[config.mk]
export PLATFORM = asap7
export DESIGN_NAME = alu_seq_core
export DESIGN_NICKNAME = d
export VERILOG_FILES = /design/src/rtl/alu_seq_pkg.sv /design/src/rtl/alu_seq_mul.sv /design/src/rtl/alu_seq_core.sv
export SDC_FILE = /design/constraint.sdc
export NUM_CORES = 1
export LEC_CHECK = 0
export ABC_AREA = 1
export BUFFER_PORTS_ARGS = -buffer_cell BUFx2_ASAP7_75t_R
export CAP_MARGIN = 10
export CORE_AREA = 1 1 11.5 13.8
export CORNER = WC
export CTS_CLUSTER_DIAMETER = 50
export DETAILED_ROUTE_END_ITERATION = 8
export DIE_AREA = 0 0 12.5 14.8
export PLACE_DENSITY = 0.86
export SLEW_MARGIN = 0
export SYNTH_ARGS = -nofsm -noshare
export SYNTH_HDL_FRONTEND = slang
export SYNTH_SLANG_ARGS = --single-unit
[constraint.sdc]
# times in ps, capacitances in fF
create_clock -name clk -period 1940 [get_ports clk]
set_input_delay 194 -clock clk [delete_from_list [all_inputs] [get_ports clk]]
set_output_delay 194 -clock clk [all_outputs]
set_load 0.5 [all_outputs]
[src/rtl/alu_seq_pkg.sv]
// Shared types and constants for the sequential ALU core and its multiplier.
package alu_seq_pkg;

   typedef enum logic [2:0] {
      OP_ADD = 3'b000,
      OP_SUB = 3'b001,
      OP_AND = 3'b010,
      OP_OR  = 3'b011,
      OP_XOR = 3'b100,
      OP_SHL = 3'b101,
      OP_SHR = 3'b110,
      OP_MUL = 3'b111
   } op_e;

   typedef enum logic [1:0] {
      ST_IDLE = 2'b00,
      ST_MUL  = 2'b01,
      ST_DONE = 2'b10
   } state_e;

   localparam int FLAG_N = 3;
   localparam int FLAG_Z = 2;
   localparam int FLAG_C = 1;
   localparam int FLAG_V = 0;

endpackage

[src/rtl/alu_seq_mul.sv]
// Iterative unsigned shift-add multiplier: one partial-product step per cycle,
// WIDTH steps per product. done is high during the last step, with product valid.
module alu_seq_mul
   import alu_seq_pkg::*;
#(
   parameter int WIDTH = 8
) (
   input  logic               clk,
   input  logic               rst_n,
   input  logic               start,
   input  logic [WIDTH-1:0]   a,
   input  logic [WIDTH-1:0]   b,
   output logic               done,
   output logic [2*WIDTH-1:0] product
);

   localparam int CW = $clog2(WIDTH);
   localparam logic [CW-1:0] LAST_STEP = CW'(WIDTH - 1);

   logic             busy;
   logic [CW-1:0]    step_cnt;
   logic [WIDTH-1:0] mcand;
   logic [WIDTH-1:0] prod_hi;
   logic [WIDTH-1:0] prod_lo;
   logic [WIDTH:0]   step_sum;
   logic [WIDTH-1:0] hi_nxt;
   logic [WIDTH-1:0] lo_nxt;

   // prod_lo starts as the multiplier and is shifted out as product bits shift in
   always_comb begin
      step_sum = {1'b0, prod_hi} + (prod_lo[0] ? {1'b0, mcand} : '0);
      hi_nxt   = step_sum[WIDTH:1];
      lo_nxt   = {step_sum[0], prod_lo[WIDTH-1:1]};
      done     = busy && (step_cnt == LAST_STEP);
      product  = {hi_nxt, lo_nxt};
   end

   always_ff @(posedge clk or negedge rst_n) begin
      if (!rst_n) begin
         busy     <= 1'b0;
         step_cnt <= '0;
         mcand    <= '0;
         prod_hi  <= '0;
         prod_lo  <= '0;
      end else if (start) begin
         busy     <= 1'b1;
         step_cnt <= '0;
         mcand    <= a;
         prod_hi  <= '0;
         prod_lo  <= b;
      end else if (busy) begin
         prod_hi  <= hi_nxt;
         prod_lo  <= lo_nxt;
         step_cnt <= step_cnt + 1'b1;
         if (done) begin
            busy <= 1'b0;
         end
      end
   end

endmodule

[src/rtl/alu_seq_core.sv]
// Registered ALU with accumulator, valid/ready handshakes and iterative multiply.
//   state   | meaning
//   IDLE    | ready for an operation; single-cycle ops computed and registered on accept
//   MUL     | multiplier stepping; inputs ignored
//   DONE    | result held on out_* until out_ready
module alu_seq_core
   import alu_seq_pkg::*;
#(
   parameter int WIDTH = 8
) (
   input  logic             clk,
   input  logic             rst_n,
   input  logic             in_valid,
   output logic             in_ready,
   input  logic [2:0]       in_op,
   input  logic             in_acc,
   input  logic [WIDTH-1:0] in_a,
   input  logic [WIDTH-1:0] in_b,
   output logic             out_valid,
   input  logic             out_ready,
   output logic [WIDTH-1:0] out_lo,
   output logic [WIDTH-1:0] out_hi,
   output logic [3:0]       out_flags
);

   localparam int SW = $clog2(WIDTH);

   state_e             state;
   state_e             state_nxt;
   op_e                op;
   logic [WIDTH-1:0]   acc;
   logic [WIDTH-1:0]   op_a;
   logic [SW-1:0]      sh_amt;
   logic [WIDTH:0]     add_w;
   logic [WIDTH:0]     sub_w;
   logic [WIDTH:0]     shl_w;
   logic [WIDTH:0]     shr_w;
   logic [WIDTH-1:0]   alu_res;
   logic               alu_c;
   logic               alu_v;
   logic               load_alu;
   logic               load_mul;
   logic               mul_start;
   logic               mul_done;
   logic [2*WIDTH-1:0] mul_prod;

   assign op = op_e'(in_op);

   // Shifts carry one spare bit so the last bit shifted out lands in it
   always_comb begin
      op_a    = in_acc ? acc : in_a;
      sh_amt  = in_b[SW-1:0];
      add_w   = {1'b0, op_a} + {1'b0, in_b};
      sub_w   = {1'b0, op_a} - {1'b0, in_b};
      shl_w   = {1'b0, op_a} << sh_amt;
      shr_w   = {op_a, 1'b0} >> sh_amt;
      alu_res = '0;
      alu_c   = 1'b0;
      alu_v   = 1'b0;
      case (op)
         OP_ADD: begin
            alu_res = add_w[WIDTH-1:0];
            alu_c   = add_w[WIDTH];
            alu_v   = (op_a[WIDTH-1] == in_b[WIDTH-1]) && (add_w[WIDTH-1] != op_a[WIDTH-1]);
         end
         OP_SUB: begin
            alu_res = sub_w[WIDTH-1:0];
            alu_c   = sub_w[WIDTH];
            alu_v   = (op_a[WIDTH-1] != in_b[WIDTH-1]) && (sub_w[WIDTH-1] != op_a[WIDTH-1]);
         end
         OP_AND: alu_res = op_a & in_b;
         OP_OR:  alu_res = op_a | in_b;
         OP_XOR: alu_res = op_a ^ in_b;
         OP_SHL: begin
            alu_res = shl_w[WIDTH-1:0];
            alu_c   = shl_w[WIDTH];
         end
         OP_SHR: begin
            alu_res = shr_w[WIDTH:1];
            alu_c   = shr_w[0];
         end
         default: ;
      endcase
   end

   alu_seq_mul #(.WIDTH(WIDTH)) u_mul (
      .clk     (clk),
      .rst_n   (rst_n),
      .start   (mul_start),
      .a       (op_a),
      .b       (in_b),
      .done    (mul_done),
      .product (mul_prod)
   );

   always_ff @(posedge clk or negedge rst_n) begin
      if (!rst_n) begin
         state <= ST_IDLE;
      end else begin
         state <= state_nxt;
      end
   end

   always_comb begin
      state_nxt = state;
      case (state)
         ST_IDLE: if (in_valid)  state_nxt = (op == OP_MUL) ? ST_MUL : ST_DONE;
         ST_MUL:  if (mul_done)  state_nxt = ST_DONE;
         ST_DONE: if (out_ready) state_nxt = ST_IDLE;
         default: state_nxt = ST_IDLE;
      endcase
   end

   // in_ready is gated by rst_n so nothing is offered while reset is held
   always_comb begin
      in_ready  = (state == ST_IDLE) && rst_n;
      out_valid = (state == ST_DONE);
      load_alu  = (state == ST_IDLE) && in_valid && (op != OP_MUL);
      mul_start = (state == ST_IDLE) && in_valid && (op == OP_MUL);
      load_mul  = (state == ST_MUL) && mul_done;
   end

   always_ff @(posedge clk or negedge rst_n) begin
      if (!rst_n) begin
         acc       <= '0;
         out_lo    <= '0;
         out_hi    <= '0;
         out_flags <= '0;
      end else if (load_alu) begin
         acc               <= alu_res;
         out_lo            <= alu_res;
         out_hi            <= '0;
         out_flags[FLAG_N] <= alu_res[WIDTH-1];
         out_flags[FLAG_Z] <= (alu_res == '0);
         out_flags[FLAG_C] <= alu_c;
         out_flags[FLAG_V] <= alu_v;
      end else if (load_mul) begin
         acc               <= mul_prod[WIDTH-1:0];
         out_lo            <= mul_prod[WIDTH-1:0];
         out_hi            <= mul_prod[2*WIDTH-1:WIDTH];
         out_flags[FLAG_N] <= mul_prod[2*WIDTH-1];
         out_flags[FLAG_Z] <= (mul_prod == '0);
         out_flags[FLAG_C] <= (mul_prod[2*WIDTH-1:WIDTH] != '0);
         out_flags[FLAG_V] <= 1'b0;
      end
   end

endmodule
==> results of run 1 <==
[kinds of logic (layout without fill, tap and decap cells)]
| kind of cell | after synthesis | count (layout) | share of synthesized area [%] |
|---|---|---|---|
| fa+ha+maj | 7 | 7 | 1.56 |
| simple gates | 265 | 265 | 34.3 |
| xor+xnor | 7 | 7 | 1.45 |
| buf+inv | 139 | 180 | 9.63 |
| compound gates | 192 | 192 | 28.5 |
| flops | 50 | 50 | 24.5 |
| other cells | 1 | 50 | 0.0566 |
[Yosys cell counts, types with 9 or more instances]
cell / number / share of area (%)
AO21x1: 34 / 3.8
NAND2x2: 19 / 3.6
NAND2x1: 77 / 8.7
INVx1: 109 / 6.2
NOR2x1: 82 / 9.3
NAND3x1: 13 / 2.7
DFFASRHQNx1: 50 / 25
AOI21x1: 66 / 10
BUFx2: 14 / 1.3
AND2x2: 22 / 2.5
OA21x2: 9 / 1.2
INVx2: 9 / 0.68
OAI21x1: 46 / 6.9
AO22x1: 13 / 2.2
AND3x1: 17 / 1.9
[routing by layer]
| metal | track usage, % | up-vias | wire [microns] |
|---|---|---|---|
| M7 | 0 | - | 0 |
| M2 | 23.8 | 3208 | 522 |
| M4 | 1.41 | 67 | 154 |
| M1 | - | 2258 | - |
| M6 | 0 | 0 | 0 |
| M3 | 27.5 | 415 | 974 |
| M5 | 3.32 | 0 | 68 |
[layout by cell type (no fill, tap or decap), types with 9 or more instances in the layout]
master and instances:
INVx1 109, AND3x1 17, AND2x2 22, TIEHIx1 50
NAND2x2 19, NOR2x1 82, AO21x1 34, OAI21x1 46
OA21x2 9, NAND2x1 77, BUFx2 52, NAND3x1 13
AOI21x1 66, DFFASRHQNx1 50, INVx2 9, AO22x1 13
[path summary, 6_finish.rpt]
| check | end | slack [ps] | cells past startpoint |
|---|---|---|---|
| max in group asynchronous | out_hi[4] | 1632 | 2 |
| setup / recovery | out_flags[2] | 1156 | 17 |
| min in group asynchronous | out_hi[7] | 122 | 1 |
| hold / removal | out_hi[7] | 84 | 1 |
| setup reg to reg | out_flags[2] | 1230 | 17 |
| hold reg to reg | out_hi[7] | 84 | 1 |
[metrics by stage]
step           power (mW)  util (%)
6_report            0.137      64.1
5_1_grt             0.142      64.1
4_1_cts             0.137      64.1
3_5_place_dp        0.125      63.6
3_3_place_gp        0.123      63.6
2_1_floorplan       0.111         -
[power by group]
group	leakage (nW)	total (mW)	internal (mW)	switching [mW]
logic	675	0.0837	0.0336	0.0494
registers	106	0.0413	0.0327	0.00849
clock network	11.7	0.0124	0.00444	0.00798
total	793	0.137	0.0707	0.0658
[registers in the layout, indices dropped and copies added (netlist names), 2 cells and up]
signal and cells:
out_flags 4, u_mul.prod_lo 8, u_mul.mcand 8, u_mul.step_cnt 3, acc 8, u_mul.prod_hi 8, state 2, out_hi 8
[area by class of cell]
class | instances | area share [%]
Tap cell | 94 | 3.23
Sequential cell | 50 | 22.4
Tie cell | 50 | 2.58
Timing Repair Buffer | 51 | 4.38
Clock buffer | 6 | 0.688
Multi-Input combinational cell | 471 | 60.0
Inverter | 121 | 6.55
Clock inverter | 2 | 0.189
==> metrics, run 1 <==
H-tree Lvls=2; Setup WS post-layout=1156 ps; gpl congestion=0.609; Netlist cell types=38; Clock Path Buffers=2; die span in y=14.8 microns; register area=19.0 sq um; CP delay by family, top=buffers and inverters; root cell of the clock tree=BUFx4; clock skew=7.38 ps; crit path cell chain=BUFx2 -> INVx1 -> BUFx2 -> FAx1 -> INVx1 -> FAx1 -> NAND3x1 -> OAI21x1 -> NOR2x1 -> NAND2x1 -> NOR2x1 -> NAND2x1 -> NOR3x1 -> NAND2x1 -> NOR2x1 -> NAND3x1 -> AOI21x1; all-layer global routing usage=11.7%; ys async rst share=100%; Multi-input gate area=50.9 sq um; area of the mapped netlist=77.3 sq um; CORE AREA=132 sq um; num ports=46; post-CTS setup repair buffer count=0; final setup violation count=0; hold_sp=out_hi[7]; Worst-path clk slew=45 ps; slowest CP cell=FAx1; number of max-cap violations=0; area delta synth->final=9.63%; final hold viol count=0; routed length per instance=2.03 microns; Peak VDD IR=1120 uV; Power Density=1620 mW/mm^2; row count=47; Post-DP Area=84.1 sq um; yosys warns=1; Clk Latency, worst-skew pair=87 ps; CP required=1999 ps; ANT cells=0; Main synth FF type=DFFASRHQNx1; Crit path largest cell delay=103 ps; P_leak=793 nW; Buf/Inv on CP=4; critical path endpoint category=register; CP startpoint=in_b[1]; Peak Freq=1.28 GHz; ratio of cells with drive above 1 in the final layout=19.8%; Yosys reg bits=50; DRT Wirelength=1720 microns; Hold Worst Slack=83.9 ps; DR DRC count=0; maximum fanout along the worst path=21; Hold Crit Class=reg2reg; post_cts resized=0; mean post-synth cell area=0.117 sq um; CP Launch Type=input port; Post-Syn Instances=661; design area=84.8 sq um; largest net degree at the start of global routing=30; Sink Count=50; I/O Buffers=45; CP Class=in2reg; Fin Setup TNS=0 ps; Inst Count DP=837; final net count=778; CTS tree=built; post-route ant nets=0; Hold Buf Count CTS=0; fillers=721; critical register-to-register path startpoint=acc[1]; Post-Place Setup Slack=1068 ps; actual slew at the worst max-slew pin=241 ps; DRT iter0 DRCs=96; Slew Limit Fails=0; final cell count without fillers=845; first-pass iteration count of the detailed router=4; CTS buffer count=5; RSZ-0062 raised after global routing=false; first-pass GRT wire length=2760 microns; Die Span X=12.5 microns; status=complete, no violations; die area=185 sq um; vias in the first global route=5700; GRT overflow=0; Seq/Total Area, Yosys=24.5%; Crit path arrival time=843 ps; vias per cell=7.04; final cycle utilization of the critical path=40.4%; relative slew slack=24.8%; Detail Placement HPWL=1450 microns; Final Critical Period=784 ps; initial core utilization=58.5%; via count=5948
Power figures use the tool's default switching activity.
==> run 2, diff against run 1 <==
--- a/config.mk
+++ b/config.mk
@@ -8,12 +8,12 @@
 export ABC_AREA = 1
 export BUFFER_PORTS_ARGS = -buffer_cell BUFx2_ASAP7_75t_R
 export CAP_MARGIN = 10
-export CORE_AREA = 1 1 11.5 13.8
+export CORE_AREA = 1 1 11.9 14.2
 export CORNER = WC
 export CTS_CLUSTER_DIAMETER = 50
 export DETAILED_ROUTE_END_ITERATION = 8
-export DIE_AREA = 0 0 12.5 14.8
-export PLACE_DENSITY = 0.86
+export DIE_AREA = 0 0 12.9 15.2
+export PLACE_DENSITY = 0.85
 export SLEW_MARGIN = 0
 export SYNTH_ARGS = -nofsm -noshare
 export SYNTH_HDL_FRONTEND = slang
==> constraint.sdc (replaced) <==
# times in ps, capacitances in fF
create_clock -name clk -period 705 [get_ports clk]
set_input_delay 70.5 -clock clk [delete_from_list [all_inputs] [get_ports clk]]
set_output_delay 70.5 -clock clk [all_outputs]
set_load 0.5 [all_outputs]
==> run 2 against run 1 <==
  * Clock-buffer cell count did not move
  * Total power rose to 2.8 times the previous value
  * Sequential power rose to 2.7 times the previous value
  * Routed wire length is 0.29% lower
  * Final cell count is 1.7% higher
  * First-iteration DRC count fell by 3.1%
  * Global-route usage fell by 0.90 points
  * Clock power rose to 3.0 times the previous value
  * Largest cell class unchanged
  * Highest routed layer unchanged
==> metrics, run 2 (synthesized netlist as in run 1, its figures left out) <==
WP depth=17 (unchanged); Hold Buf Count CTS=0 (unchanged); gpl congestion=0.601 (was 0.609); all-layer global routing usage=10.8% (was 11.7%); ANT cells=0 (unchanged); clock skew=7.98 ps (was 7.38 ps); Sink Count=50 (unchanged); Fin Setup TNS=0 ps (unchanged); num ports=46 (unchanged); CORE AREA=141 sq um (was 132 sq um); first-pass iteration count of the detailed router=4 (unchanged); DR DRC count=0 (unchanged); CP startpoint=acc[1] (was in_b[1]); via count=6094 (was 5948); Power Density=4440 mW/mm^2 (was 1620 mW/mm^2); final cycle utilization of the critical path=91.6%; post-CTS setup repair buffer count=0 (unchanged); Buf/Inv on CP=2 (was 4); Reg power frac=29.0% (was 30.0%); Detail Placement HPWL=1460 microns (was 1450 microns); Clock Path Buffers=2 (unchanged); crit path cell chain=AND2x2 -> NOR2x1 -> INVx1 -> FAx1 -> INVx1 -> FAx1 -> NAND3x1 -> OAI21x1 -> NOR2x1 -> NAND2x1 -> NOR2x1 -> NAND2x1 -> NOR3x1 -> NAND2x1 -> NOR2x1 -> NAND3x1 -> AOI21x1 (was BUFx2 -> INVx1 -> BUFx2 -> FAx1 -> INVx1 -> FAx1 -> NAND3x1 -> OAI21x1 -> NOR2x1 -> NAND2x1 -> NOR2x1 -> NAND2x1 -> NOR3x1 -> NAND2x1 -> NOR2x1 -> NAND3x1 -> AOI21x1); crit path capture=out_flags[2] (unchanged); maximum fanout along the worst path=2 (was 21); Setup WS post-layout=59.2 ps (was 1156 ps); first-pass GRT wire length=2760 microns (about the same); routed length per instance=2.00 microns (was 2.03 microns); CP Launch Type=register (was input port); Worst Reg2Reg Path Length in Cells=17 (unchanged); DRT iter0 DRCs=93 (was 96); relative slew slack=42.1% (was 24.8%); Die Span X=12.9 microns (was 12.5 microns); I/O Buffers=45 (unchanged); WL M4=167 microns (was 154 microns); initial core utilization=55.0% (was 58.5%); CP required=770 ps (was 1999 ps); Clk Latency, worst-skew pair=87 ps (about the same); most frequent cells in the layout=109 x INVx1, 82 x NOR2x1, 77 x NAND2x1 (unchanged); largest net degree at the start of global routing=29 (was 30); vias per cell=7.09 (was 7.04); P_leak=813 nW (was 793 nW); Hold Worst Slack=3.80 ps (was 83.9 ps); final net count=790 (was 778); final hold viol count=0 (unchanged); post-route ant nets=0 (unchanged); slowest CP cell=FAx1 (unchanged); Final Critical Period=646 ps; Worst-path clk slew=47 ps (was 45 ps); CP Class=reg2reg (was in2reg); post_cts resized=0 (unchanged); Post-Place Setup Slack=44.5 ps (was 1068 ps); vias in the first global route=5670 (was 5700); NetSw=0.181 mW (was 0.0658 mW); row count=48 (was 47); clock power share=9.9% (was 9.1%); status=complete, no violations (unchanged); cell mode on critical path=NOR2x1; switch share=47.5% (was 47.9%); CTS buffer count=5 (unchanged); GRT overflow=0 (unchanged); Peak Freq=1.55 GHz; DRT Wirelength=1710 microns (was 1720 microns); commonest non-fill, non-tap cell in the layout=INVx1 (unchanged); internal power=0.200 mW (was 0.0707 mW); CTS tree=built (unchanged); Slew Limit Fails=0 (unchanged); Peak VDD IR=2360 uV (was 1120 uV); critical path endpoint category=register (unchanged); final setup violation count=0 (unchanged); Hold Crit Class=in2async (was reg2reg); area delta synth->final=11.2% (was 9.63%); RR Endpoint=out_flags[2] (unchanged); RSZ-0062 raised after global routing=false (unchanged); M2 WL=503 microns (was 522 microns); wire length on M3=1000 microns (was 974 microns); number of max-cap violations=0 (unchanged); Comb power frac=61.1% (was 60.9%); die span in y=15.2 microns (was 14.8 microns); Crit path largest cell delay=106 ps (was 103 ps); actual slew at the worst max-slew pin=185 ps (was 241 ps); ratio of cells with drive above 1 in the final layout=21.1% (was 19.8%); root cell of the clock tree=BUFx4 (unchanged); critical register-to-register path startpoint=acc[1] (unchanged); CP delay by family, top=simple AND/OR/NAND/NOR gates (was buffers and inverters); Crit path arrival time=711 ps (was 843 ps); r2r setup slk=59 ps (was 1230 ps); die area=196 sq um (was 185 sq um); H-tree Lvls=2 (unchanged)
## run 2: worst min-delay path by stage
| stage | depth (start not counted) | slack, ps | endpoint | startpoint |
|---|---|---|---|---|
| floorplan | 0 | 42 | acc[0] | rst_n |
| global placement | 1 | 84 | out_flags[0] | out_flags[0] |
| detailed placement | 1 | 85 | out_flags[0] | out_flags[0] |
| CTS | 1 | 2 | out_hi[7] | rst_n |
| global route | 1 | 2 | out_hi[7] | rst_n |
| finish | 1 | 4 | u_mul.prod_hi[3] | rst_n |
## run 2: layout make-up
cell class	instances	area (sq um)
flip-flops and latches	50	19.0
fillers	739	54.6
well taps	96	2.80
inverters	121	5.55
clock buffers	6	0.685
multi-input cells	471	50.9
repair buffers	63	4.74
tie cells	50	2.19
clock inverters	2	0.204
## run 2: worst register-to-register path, delay by kind of cell, from the launching register on
family / cells / stage delay (ps)
adders and majority gates: 2 / 143
and+or+nand+nor: 11 / 274
DFF: 1 / 106
AOI/OAI and AO/OA: 2 / 44
buffers and inverters: 2 / 57
## run 2: routing by layer
layer	global-route usage [%]	share of wire (%)
M5	1.98	2.3
M2	21.5	29
M3	26.7	59
M6	0	0
M4	1.39	9.7
M7	0	0
## run 2: metrics by stage
step	area [sq um]	total power, mW	cells	util [%]
global placement	85.1	0.340	851	60.5
global route	86.0	0.397	859	61.2
CTS	86.0	0.381	859	61.2
detailed placement	85.1	0.344	851	60.5
finish	86.0	0.382	859	61.2
floorplan	79.5	0.304	710	-
## run 2: power groups by stage
stage               clock network, mW  registers [mW]  logic, mW
floorplan                           0           0.109      0.195
global placement                    0           0.111      0.229
detailed placement                  0           0.112      0.233
CTS                            0.0376           0.111      0.233
global route                   0.0397           0.112      0.245
finish                         0.0378           0.111      0.233
